`src/rtl/bcd_serial_counter_pkg.sv`:
```
// Shared types and constants for the serial BCD counter.
// Imported by the counter top and its digit incrementer.
package bcd_serial_counter_pkg;

  typedef enum logic [1:0] {
    IDLE = 2'd0,
    RUN  = 2'd1,
    DONE = 2'd2
  } state_e;

  localparam logic [3:0] BCD_MAX = 4'd9;

  function automatic logic nib_ok(
    input logic [3:0] n
  );
    return n <= BCD_MAX;
  endfunction

endpackage

```
`src/rtl/bcd_serial_counter_inc.sv`:
```
// Single-digit BCD incrementer, time-shared by the counter.
// Passes the digit through untouched when not enabled.
module bcd_incrementer
  import bcd_serial_counter_pkg::*;
(
  input  logic [3:0] in,
  input  logic       en,
  output logic [3:0] out,
  output logic       carry
);

  always_comb begin
    out   = in;
    carry = 1'b0;
    if (en) begin
      if (in >= BCD_MAX) begin
        out   = 4'd0;
        carry = 1'b1;
      end else begin
        out = in + 4'd1;
      end
    end
  end

endmodule

```
`src/rtl/bcd_serial_counter.sv`:
```
// Multi-digit BCD up-counter, one digit per clock through a
// shared incrementer; the ripple stops at the first no-carry.
module bcd_serial_counter
  import bcd_serial_counter_pkg::*;
#(
  parameter int DIGITS = 4
) (
  input  logic                  clk,
  input  logic                  reset,
  input  logic                  start,
  input  logic                  clear,
  input  logic                  load,
  input  logic [4*DIGITS-1:0]   load_val,
  output logic [4*DIGITS-1:0]   bcd_out,
  output logic                  ready,
  output logic                  done,
  output logic                  overflow,
  output logic                  err
);

  localparam int IW = $clog2(DIGITS);
  localparam int W  = 4 * DIGITS;

  state_e          state_q, state_d;
  logic [IW-1:0]   idx_q, idx_d;
  logic [W-1:0]    bcd_q, bcd_d;
  logic            ovf_q, ovf_d;
  logic            err_q, err_d;

  logic [IW+1:0]   sel;
  logic [3:0]      inc_in;
  logic [3:0]      inc_out;
  logic            inc_en;
  logic            inc_carry;
  logic            ld_ok;

  assign sel    = {idx_q, 2'b00};
  assign inc_in = bcd_q[sel +: 4];

  bcd_incrementer u_inc (
    .in    (inc_in),
    .en    (inc_en),
    .out   (inc_out),
    .carry (inc_carry)
  );

  always_comb begin
    ld_ok = 1'b1;
    for (int i = 0; i < DIGITS; i++) begin
      if (!nib_ok(load_val[4*i +: 4])) ld_ok = 1'b0;
    end
  end

  always_comb begin
    state_d = state_q;
    idx_d   = idx_q;
    bcd_d   = bcd_q;
    ovf_d   = ovf_q;
    err_d   = 1'b0;
    inc_en  = 1'b0;
    if (clear) begin
      state_d = IDLE;
      idx_d   = '0;
      bcd_d   = '0;
      ovf_d   = 1'b0;
    end else begin
      unique case (state_q)
        IDLE: begin
          if (load) begin
            if (ld_ok) bcd_d = load_val;
            else       err_d = 1'b1;
          end else if (start) begin
            state_d = RUN;
            idx_d   = '0;
          end
        end
        RUN: begin
          inc_en          = 1'b1;
          bcd_d[sel +: 4] = inc_out;
          // the top digit's carry-out is the wrap indication
          if (inc_carry && idx_q != IW'(DIGITS-1)) begin
            idx_d = idx_q + IW'(1);
          end else begin
            state_d = DONE;
            ovf_d   = inc_carry;
          end
        end
        DONE: begin
          state_d = IDLE;
          ovf_d   = 1'b0;
        end
        default: state_d = IDLE;
      endcase
    end
  end

  always_ff @(posedge clk) begin
    if (reset) begin
      state_q <= IDLE;
      idx_q   <= '0;
      bcd_q   <= '0;
      ovf_q   <= 1'b0;
      err_q   <= 1'b0;
    end else begin
      state_q <= state_d;
      idx_q   <= idx_d;
      bcd_q   <= bcd_d;
      ovf_q   <= ovf_d;
      err_q   <= err_d;
    end
  end

  assign bcd_out  = bcd_q;
  assign ready    = (state_q == IDLE);
  assign done     = (state_q == DONE);
  assign overflow = (state_q == DONE) && ovf_q;
  assign err      = err_q;

endmodule

```
`config.mk`:
```
export PLATFORM = ihp-sg13g2
export DESIGN_NAME = bcd_serial_counter
export DESIGN_NICKNAME = d
export VERILOG_FILES = /design/src/rtl/bcd_serial_counter_pkg.sv /design/src/rtl/bcd_serial_counter_inc.sv /design/src/rtl/bcd_serial_counter.sv
export SDC_FILE = /design/constraint.sdc
export NUM_CORES = 1
export LEC_CHECK = 0
export CAP_MARGIN = 0
export CORE_MARGIN = 17
export CORE_UTILIZATION = 45
export DETAILED_ROUTE_END_ITERATION = 7
export DONT_BUFFER_PORTS = 1
export HOLD_SLACK_MARGIN = 0.03
export PLACE_DENSITY = 0.71
export SYNTH_ARGS = -nofsm -noshare
export SYNTH_HDL_FRONTEND = slang
export SYNTH_SLANG_ARGS = --single-unit
```
`constraint.sdc`:
```
create_clock -name clk -period 1.6 [get_ports clk]
set_input_delay 0.08 -clock clk [delete_from_list [all_inputs] [get_ports clk]]
set_output_delay 0.08 -clock clk [all_outputs]
set_load 0.005 [all_outputs]
```
==> summary by stage, run 1 <==
Die
The number of tap cells inserted is 0. The initial standard-cell utilization of the core is between 40 and 50%. Pin placement for this block handled 41 I/O pins.

The number of rows created at floorplan is 19. The die is about 110 um wide. The die covers between 10,000 and 15,000 sq um. In this run the vertical extent of the chip is ~110 um. The region available for standard cell placement spans 5380 sq um.

Power and ir drop
The static leakage is roughly 170 nW. The worst vdd rail ir drop is 0.00363 V. The power density over the cells is approximately 380 nW/um^2.

Timing
The max-fanout violation count is 0. The final-report hold violation count is 0. Setup violations remaining at the end of the flow were counted as 0. Measured against its own limit, the worst slew margin works out to 89.2%. For this run, the top clock speed supported by timing is roughly 0.72 GHz. Dividing the final minimum period by the clock period gives 87.0%. The count of pins over their slew limit is 0. The worst path meets setup with a little over 0.2 ns of slack. Setup repair after global routing left no endpoint under its margin.

For the final routed database, the setup TNS stands at 0 ns. The clock period could shrink to roughly 1.4 ns. The slew of the pin with the lowest slew margin is 0.270 ns. The clock arrives with between 0.002 and 0.0025 ns of skew.

Worst setup path
The launching instance or port of the critical path is idx_q[0]$_SDFFE_PP0P_. The setup check on the worst reg-to-reg path leaves a slack of roughly 0.21 ns. The worst setup path is captured at a register. For this design, the slowest cell found on the critical path is dfrbpq_1. The launch point of the worst reg-to-reg path is idx_q[0]$_SDFFE_PP0P_. STA classifies the critical path startpoint as a register. The longest individual stage delay on the worst path is about 0.28 ns. The signal on the critical path passes through buf_1 > mux4_1 > nand2b_1 > nor3_2 > nor2_1 > a221oi_1.

The endpoint required time on the critical path is ~1.7 ns. The critical path class is reg -> reg. Of all nets on the critical path, the largest fanout is 7. The arrival time at the worst endpoint is between 1 and 1.5 ns.

Clock network
After clock tree synthesis, the clock-pin slew on the worst setup and hold paths is ~0.040 ns. In this run the clock root is driven by a buf_4. The post-cts resize count is 0.

The clock latency reported for the late side of the worst-skew pair is about 0.20 ns. Buffers inserted to repair hold after CTS numbered 2. Clock tree synthesis inserted a total of 5 buffers. The post-CTS setup repair buffer count is 0. In this run the number of H-tree levels came out at 2. TritonCTS built the clock tree. In this run the deepest clock path goes through 2 buffers. The number of sinks handled by clock tree synthesis is 22.

Layout
The fraction of layout instances using a drive strength above 1 is about 5.2%. The post-layout utilization of the core is a little over half. From synthesis to final layout, the design area changed by 9.48%. The number of inserted diodes is 0. The area of all placed cells without fillers is ~2800 sq um.

The number of nets at the end of the flow is roughly 210. Counting the fill cells in the layout gives slightly above 300.

Run
Across the run, the number of max-cap violations was 0.

Global routing
The first global-routing pass estimated between 9000 and 10,000 um of wire. The remaining global-route overflow is 0. The via count of the first global-routing pass came to 1,297. The maximum number of pins on one net before global-route repair is 9. Global routing used under 10% of the available tracks across all layers. The number of antenna violations at the first check in global routing came to 0.

Drt
The remaining number of nets flagged by the antenna check after routing is 0. The via count is between 1,000 and 1,500. The violation count after the first detailed-routing iteration is 83. In the routed design, unresolved DRC markers number 0. The first detailed-routing pass ran for 4 iterations. The wire length per cell is 30.9 um. The mean number of vias per cell is between 6 and 7.

The final layout contains routed wiring with a total length of 5910 um.

Placement
The worst-case setup slack after placement is about 0.26 ns. Routability-driven placement finished with a final weighted congestion of around 0.54. The count of port buffers added during placement is 0.

Once placement finished, the instance area stood at between 2000 and 3000 sq um. The post-detailed-placement half-perimeter wirelength is slightly below 5000 um.

Synth
The warning count from the yosys run is 1. The mapped netlist covers approximately 2600 sq um. By instance count, the leading cell after synthesis is dfrbpq_1.

The average cell area after synthesis is between 15 and 20 sq um. After synthesis, flip-flops and latches occupy between 40% and 50% of the total area. The synthesized netlist cell count is 159. The commonest register cell after synthesis is dfrbpq_1. Synthesis instantiated 30 different standard cells from the library.

The area share of the largest cell type after synthesis is between 40% and 50%. By count the netlist is led by dfrbpq_1, a21oi_1, o21ai_1, nor2_1. The number of flip-flops and latches in the synthesized netlist is 22. The leading area contributor after synthesis is dfrbpq_1.

Ranked by total cell area, the synthesized netlist is headed by dfrbpq_1, a21oi_1, mux4_1.

Hold path
In this run the most critical hold path is launched from load_val[5]. The worst hold path belongs to the class in -> reg.

Run status
The flow ran to the end, and the final reports show no timing, DRC or antenna violations.
worst max-delay path: cells and delay by family (launching register included):
kind | cells | cell delay [ns]
buf+inv | 1 | 0.20
mux | 1 | 0.21
simple gates | 3 | 0.41
flops | 1 | 0.28
compound gates | 1 | 0.15
path summary, 6_finish.rpt:
path | to | cells after the start
worst max-delay path | bcd_out[10]$_SDFFE_PP0P_ | 6
worst max register to register | bcd_out[10]$_SDFFE_PP0P_ | 6
worst min-delay path | bcd_out[5]$_SDFFE_PP0P_ | 2
worst min register to register | ovf_q$_SDFFE_PP0P_ | 2
per-stage QoR:
step	hold WS, ns	instances	power, mW
global route	0.0339	191	1.09
finish	0.0424	191	1.06
floorplan	0.187	180	0.811
detailed placement	0.199	182	0.825
CTS	0.0361	191	1.07
global placement	0.197	182	0.824
cell usage in the layout, fill, tap and decap left out, drive strengths merged:
master and count:
and4 2, inv 9, nand2b 4, nor2 15, o21ai 16, dfrbpq 22
or3 1, a21oi 18, and3 2, a21o 2, dlygate4sd3 2, a22oi 9
tiehi 22, and2 9, a221oi 8, mux4 4, nor2b 5, or2 1
buf 16, mux2 3, nand3 2, nand2 6, nor3 8, xor2 1
nand3b 2, nor4 2
where the power goes:
| part | internal (mW) | total [mW] | switching (mW) |
|---|---|---|---|
| Clock | 0.119 | 0.243 | 0.124 |
| Sequential | 0.752 | 0.757 | 0.00532 |
| Combinational | 0.0228 | 0.0632 | 0.0403 |
| Total | 0.894 | 1.06 | 0.170 |
sequential cells by signal, indices dropped and copies added, names as in the netlist:
name	flops
state_q	2
idx_q	2
ovf_q	1
err	1
bcd_out	16
area by class of cell:
cell class | count | area, sq um | share of cell area (%)
Timing Repair Buffer | 13 | 112 | 4.01
Inverter | 7 | 38.1 | 1.36
Clock inverter | 2 | 10.9 | 0.388
Multi-Input combinational cell | 120 | 1340 | 47.6
Sequential cell | 22 | 1080 | 38.4
Clock buffer | 5 | 72.6 | 2.59
Tie cell | 22 | 160 | 5.69
logic make-up after synthesis:
kind of cell | share of synthesized area [%]
multiplexers | 8.07
XOR/XNOR | 0.566
flip-flops | 42.0
AND/OR/NAND/NOR | 22.1
other | 0.283
buffers and inverters | 5.59
AO/OA/AOI/OAI | 21.4
per-layer routing:
| metal | part of all wire [%] | wire, um | GRT usage, % |
|---|---|---|---|
| Metal4 | 2.7 | 159 | 0.0804 |
| Metal3 | 48 | 2820 | 11.7 |
| Metal5 | 0 | 0 | 0 |
| Metal2 | 50 | 2930 | 17.6 |
Note: power is estimated with default switching activity, not from simulation.
==> run 2, diff against run 1 <==
- PLACE_DENSITY: 0.71 -> 0.67
==> run 2 against run 1 <==
Compared with the run above: critical path depth is 1 lower; worst setup slack worse by 0.035 ns; design area stayed put.
==> summary by stage, run 2 (synthesis gave the netlist of run 1 again) <==
Worst setup path
The kind of start point of the critical path is a register. The worst flop-to-flop path endpoint is bcd_out[9]$_SDFFE_PP0P_. The critical path in this run is classified as reg -> reg. The arrival time at the worst endpoint is 1.48 ns (+0.03 ns). The worst register-to-register path begins at idx_q[0]$_SDFFE_PP0P_.

STA classifies the critical path endpoint as a register. The length in cells of the worst reg-to-reg path came to 5 (-1). The top fanout value on the critical path is 6 (-1). The reg2reg setup slack is 0.17 ns (-0.03 ns). The endpoint required time on the critical path is 1.65 ns (about the same).

Clock network
The maximum clock path buffer count is 2 (unchanged). The CTS buffer count came to 5 (unchanged). The H-tree depth was 2 (unchanged). The cell at the root of the clock tree is buf_4. The clock input transition at the sequential cells of the worst setup and hold paths was 0.04 ns (about the same).

The number of sinks handled by clock tree synthesis is 22 (unchanged). The post-cts resize count is 0 (unchanged). The clock latency reported for the late side of the worst-skew pair is 0.19 ns (about the same). TritonCTS built the clock tree.

Timing
The count of pins over their slew limit is 0 (unchanged). The total setup violations reported at the end of the flow is 0 (unchanged). The worst-case setup margin in the final layout is 0.173 ns (-0.0347 ns). The maximum achievable frequency is 0.701 GHz (-2.4%). The summed negative setup slack over all endpoints is 0 ns (unchanged).

The clock skew after layout was 0.00504 ns (+0.00266 ns). The final critical-path required period is 1.43 ns (+0.0347 ns). The max-fanout violation count is 0 (unchanged). The final-report hold violation count is 0 (unchanged). The worst slew margin relative to its limit is 88.0% (-1.3 points). The part of the cycle the worst path needs is 89.2% (+2.2 points). The slew of the pin with the lowest slew margin is 0.301 ns (+0.0314 ns). Setup repair after global routing left no endpoint under its margin.

Drt
The via count is 1,339 (+4.9%). The wire length after detailed routing came to 5870 um (-0.73%). The remaining number of nets flagged by the antenna check after routing was 0 (unchanged). The wire length per cell is 30.7 um (-0.73%). The number of search-and-repair iterations in the first detailed-routing pass was 4 (unchanged). The number of DRC violations after detailed routing is 0 (unchanged). The length of routed wiring on Metal2 was 2760 um (-5.8%).

In this run the top signal layer used is Metal4. The sum of Metal3 wire segment lengths after detailed routing is 2800 um (-0.89%). The total Metal4 wirelength after detailed routing is 311 um (+96%). The mean number of vias per cell is 7.01 (+4.9%).

The violation count after the first detailed-routing iteration was 188 (+130%).

Power and ir drop
The static leakage is 168 nW (-1.4%). The power density over the cells is 379 nW/um^2 (-0.11%). The worst vdd rail ir drop came to 0.00319 V (-12%).

Placement
The worst-case setup slack after placement came to 0.247 ns (-0.0102 ns). The weighted congestion at the end of routability-driven global placement came to 0.529 (-2.0%). The post-detailed-placement half-perimeter wirelength was 4850 um (-0.33%).

The count of port buffers added during placement is 0 (unchanged).

Global routing
The remaining global-route overflow was 0 (unchanged). The total track usage is 7.13% (-0.026 points). The number of antenna violations at the first check in global routing is 0 (unchanged). The maximum number of pins on one net before global-route repair was 9 (unchanged). The via count of the first global-routing pass is 1,273 (-1.9%).

The global-route wire length before repair is 9240 um (+0.71%).

Die
The initial standard-cell utilization of the core is 47.7% (unchanged). The number of tap cells inserted came to 0 (unchanged). The number of rows created at floorplan is 19 (unchanged). The floorplan core area is 5380 sq um (unchanged).

The floorplan die height is 109 um (unchanged). The die footprint is 12,000 sq um (unchanged). The number of ports placed on the die boundary came to 41 (unchanged). The die outline width is 109 um (unchanged).

Layout
The post-layout utilization of the core came to 52.2% (unchanged). Leaving out fill and tap cells, the most frequent cells in the layout are dfrbpq_1, tiehi, a21oi_1. The flip-flop count of the largest register after layout is 16 (unchanged). The area growth from synthesis to final layout is 9.48% (unchanged). The fraction of layout instances using a drive strength above 1 is 5.24% (unchanged).

The number of inserted diodes is 0 (unchanged). The number of nets at the end of the flow is 212 (unchanged).

Run status
The run finished with clean final reports.

Run
The count of maximum capacitance violations came to 0 (unchanged).

Hold path
The worst hold path startpoint is load_val[4]. The path class of the tightest hold or removal check is in -> reg. The count of cells along the worst hold path was 2 (unchanged). The end point of the worst hold path is bcd_out[4]$_SDFFE_PP0P_.
-- run 2: worst max-delay path, stage by stage, from the launching register on --
cell	delay, ns
dfrbpq_1	0.27
mux4_1	0.26
nand3b_1	0.26
o21ai_1	0.25
a21oi_1	0.14
nor4_2	0.11
-- run 2: cell type report --
class                           instances  area, sq um
Fill cell                             317         2570
Inverter                                7         38.1
Timing Repair Buffer                   13          112
Tie cell                               22          160
Clock buffer                            5         72.6
Multi-Input combinational cell        120         1340
Sequential cell                        22         1080
Clock inverter                          2         10.9
-- run 2: what timing repair did --
action | in CTS | in global routing
setup buffers | 0 | 0
endpoints found under the hold margin | 2 | 0
hold buffers | 2 | 0
-- run 2: how the worst max path moves through the flow --
stage / startpoint / endpoint / slack, ns / cells after the start
after floorplan: idx_q[0]$_SDFFE_PP0P_ / idx_q[0]$_SDFFE_PP0P_ / 0.36 / 6
after global placement: idx_q[0]$_SDFFE_PP0P_ / bcd_out[9]$_SDFFE_PP0P_ / 0.29 / 5
after detailed placement: idx_q[0]$_SDFFE_PP0P_ / idx_q[0]$_SDFFE_PP0P_ / 0.25 / 5
after CTS: idx_q[0]$_SDFFE_PP0P_ / bcd_out[9]$_SDFFE_PP0P_ / 0.22 / 5
after global routing: idx_q[0]$_SDFFE_PP0P_ / bcd_out[9]$_SDFFE_PP0P_ / 0.06 / 5
final: idx_q[0]$_SDFFE_PP0P_ / bcd_out[9]$_SDFFE_PP0P_ / 0.17 / 5
-- run 2: per-stage QoR --
step	cell area (sq um)	std cells	total power [mW]	hold slack, ns
floorplan	2720	180	0.811	0.187
global route	2810	191	1.10	0.0406
detailed placement	2690	182	0.825	0.199
global placement	2690	182	0.825	0.195
finish	2810	191	1.06	0.0425
CTS	2810	191	1.07	0.0381
-- run 2: routing by layer --
layer | up-vias | GRT usage, %
Metal1 | 654 | -
Metal2 | 630 | 17.6
Metal3 | 55 | 11.4
Metal4 | 0 | 0.402
Metal5 | - | 0
-- run 2: report_power, final --
| part | internal [mW] | switching, mW |
|---|---|---|
| sequential | 0.752 | 0.00588 |
| combinational | 0.0228 | 0.0398 |
| clock | 0.119 | 0.123 |
| total | 0.894 | 0.169 |
==> run 3, diff against run 2 <==
- HOLD_SLACK_MARGIN: 0.03 -> not set
- REMOVE_ABC_BUFFERS: not set -> 1
==> run 3 against run 2 <==
Compared with the run above: sequential share of layout area is 0.44 points higher; sequential cell count stayed put; total power is 0.40% lower; die area stayed put; design area is 0.97% lower.
==> summary by stage, run 3 (synthesis gave the netlist of run 1 again) <==
Global routing
The total track usage is 6.91% (-0.22 points). The via count of the first global-routing pass is 1,315 (+3.3%). The maximum number of pins on one net before global-route repair is 9 (unchanged).

The remaining global-route overflow came to 0 (unchanged). The number of antenna violations at the first check in global routing is 0 (unchanged). The global-route wire length before repair came to 9090 um (-1.6%).

Timing
The slew of the pin with the lowest slew margin was 0.298 ns (-0.00302 ns). Setup repair after global routing left no endpoint under its margin. The total setup violations reported at the end of the flow is 0 (unchanged). The part of the cycle the worst path needs is 92.5% (+3.3 points). The worst slew margin relative to its limit was 88.1% (+0.12 points).

The maximum achievable frequency came to 0.676 GHz (-3.6%). The max-fanout violation count is 0 (unchanged). The final critical-path required period is 1.48 ns (+0.0529 ns). The summed negative setup slack over all endpoints is 0 ns (unchanged). The count of pins over their slew limit is 0 (unchanged).

The final-report hold violation count is 0 (unchanged). The clock skew after layout is 0.00622 ns (+0.00119 ns).

Clock network
The tree is rooted in a buf_4. The clock input transition at the sequential cells of the worst setup and hold paths is 0.05 ns (about the same). The clock latency reported for the late side of the worst-skew pair was 0.19 ns (about the same). The maximum clock path buffer count came to 2 (unchanged). The H-tree depth was 2 (unchanged).

TritonCTS built the clock tree. The post-CTS setup repair buffer count came to 0 (unchanged). The CTS buffer count was 5 (unchanged). The number of sinks handled by clock tree synthesis came to 22 (unchanged).

Drt
The length of routed wiring on Metal2 is 2700 um (-2.2%). The remaining number of nets flagged by the antenna check after routing came to 0 (unchanged). The wire length after detailed routing is 5630 um (-4.0%). The violation count after the first detailed-routing iteration is 86 (-54%). The wire length per cell came to 30.1 um (-1.9%). The sum of Metal3 wire segment lengths after detailed routing came to 2610 um (-6.9%).

The number of DRC violations after detailed routing was 0 (unchanged). The number of search-and-repair iterations in the first detailed-routing pass is 4 (unchanged). The total Metal4 wirelength after detailed routing is 332 um (+6.8%). The via count was 1,293 (-3.4%).

The mean number of vias per cell came to 6.91 (-1.4%).

Worst setup path
The endpoint kind of the worst setup timing path is a register. The top fanout value on the critical path is 8 (+2). The launch point of the worst reg-to-reg path is idx_q[1]$_SDFFE_PP0P_.

The largest individual stage delay along the critical path comes from the cell dfrbpq_1. The endpoint required time on the critical path is 1.65 ns (about the same). The length in cells of the worst reg-to-reg path came to 6 (+1). The worst flop-to-flop path endpoint is bcd_out[15]$_SDFFE_PP0P_. The arrival time at the worst endpoint is 1.53 ns (+0.05 ns).

The critical path goes through buf_1 > mux4_1 > or3_1 > a21oi_1 > nor2_1 > a221oi_1. The reg2reg setup slack was 0.12 ns (-0.05 ns). The kind of start point of the critical path is a register. The critical path class is reg -> reg.

The longest individual stage delay on the worst path came to 0.28 ns (about the same).

Hold path
The worst hold path startpoint is load_val[7]. The path class of the tightest hold or removal check is in -> reg. The count of cells along the worst hold path was 2 (unchanged). The path with the worst hold slack has its endpoint at bcd_out[7]$_SDFFE_PP0P_.

Die
The die footprint is 12,000 sq um (unchanged). The number of tap cells inserted is 0 (unchanged). The die outline width is 109 um (unchanged). The number of rows created at floorplan was 19 (unchanged). The initial standard-cell utilization of the core was 47.7% (unchanged).

The floorplan die height was 109 um (unchanged). The number of ports placed on the die boundary is 41 (unchanged). The floorplan core area is 5380 sq um (unchanged).

Layout
The most frequent standard cell in the layout excluding fill and tap cells is tiehi. The area of all placed cells without fillers is 2780 sq um (-0.97%). The flip-flop count of the largest register after layout is 16 (unchanged). The post-layout utilization of the core is 51.7% (-0.51 points).

The fraction of layout instances using a drive strength above 1 was 5.88% (+0.65 points). In the layout the commonest cells are tiehi, dfrbpq_1, a21oi_1. The area growth from synthesis to final layout is 8.42%.

The number of nets at the end of the flow is 208 (-1.9%). The number of inserted diodes came to 0 (unchanged).

Run
The count of maximum capacitance violations is 0 (unchanged).

Placement
The placement-stage cell area came to 2660 sq um (-1.1%). The post-detailed-placement half-perimeter wirelength was 4660 um (-3.8%). The count of port buffers added during placement was 0 (unchanged). The weighted congestion at the end of routability-driven global placement is 0.532 (+0.45%).

Run status
The flow ran to the end, and the final reports show no timing, DRC or antenna violations.

Power and ir drop
The worst vdd rail ir drop is 0.00366 V (+15%). The power density over the cells came to 381 nW/um^2 (+0.57%). The final total power is 1.06 mW (-0.40%). The static leakage is 170 nW (+0.95%).
## run 3: cell types whose count changed in the layout (fill, tap and decap cells not counted), sizes merged
| cell | previous run | this run |
|---|---|---|
| buf | 16 | 12 |
## run 3: report_power, final
group | internal, mW | switching (mW)
registers | 0.752 | 0.00519
clock network | 0.119 | 0.120
logic | 0.0226 | 0.0389
total | 0.893 | 0.165
## run 3: area by class of cell
class	count	area (sq um)
fillers	319	2600
multi-input cells	120	1340
flip-flops and latches	22	1080
tie cells	22	160
repair buffers	9	83.5
clock buffers	5	72.6
inverters	7	38.1
clock inverters	2	10.9
## run 3: per-layer routing
metal   part of all wire [%]  up-vias  track usage, %
Metal5                     0        -               0
Metal4                   5.9        0           0.603
Metal3                    46       46            11.0
Metal2                    48      599            16.9
Metal1                     -      648               -
## run 3: per-stage QoR
step,cells,hold slack [ns],setup WS (ns)
2_1_floorplan,171,0.187,0.290
3_3_place_gp,178,0.195,0.139
3_5_place_dp,178,0.193,0.0791
4_1_cts,186,0.00498,0.0614
5_1_grt,187,0.0371,0.0485
6_report,187,0.0481,0.120
## run 3: what timing repair did
item                       CTS  global route
hold endpoints to repair     1             1
setup endpoints to repair    0             3
gates resized for setup      0             1
hold buffers                 1             1
## run 3: worst max path at each step
stage / end / from / slack, ns
after floorplan: idx_q[0]$_SDFFE_PP0P_ / idx_q[0]$_SDFFE_PP0P_ / 0.29
after global placement: bcd_out[15]$_SDFFE_PP0P_ / idx_q[0]$_SDFFE_PP0P_ / 0.14
after detailed placement: idx_q[0]$_SDFFE_PP0P_ / idx_q[0]$_SDFFE_PP0P_ / 0.08
after CTS: idx_q[0]$_SDFFE_PP0P_ / idx_q[0]$_SDFFE_PP0P_ / 0.06
after global routing: idx_q[0]$_SDFFE_PP0P_ / idx_q[1]$_SDFFE_PP0P_ / 0.05
final: bcd_out[15]$_SDFFE_PP0P_ / idx_q[1]$_SDFFE_PP0P_ / 0.12
## run 3: worst max-delay path: cells and delay by family (launching register included)
kind            cells  cell delay, ns
mux                 1            0.24
flops               1            0.28
compound gates      2            0.31
buf+inv             1            0.23
simple gates        2            0.29
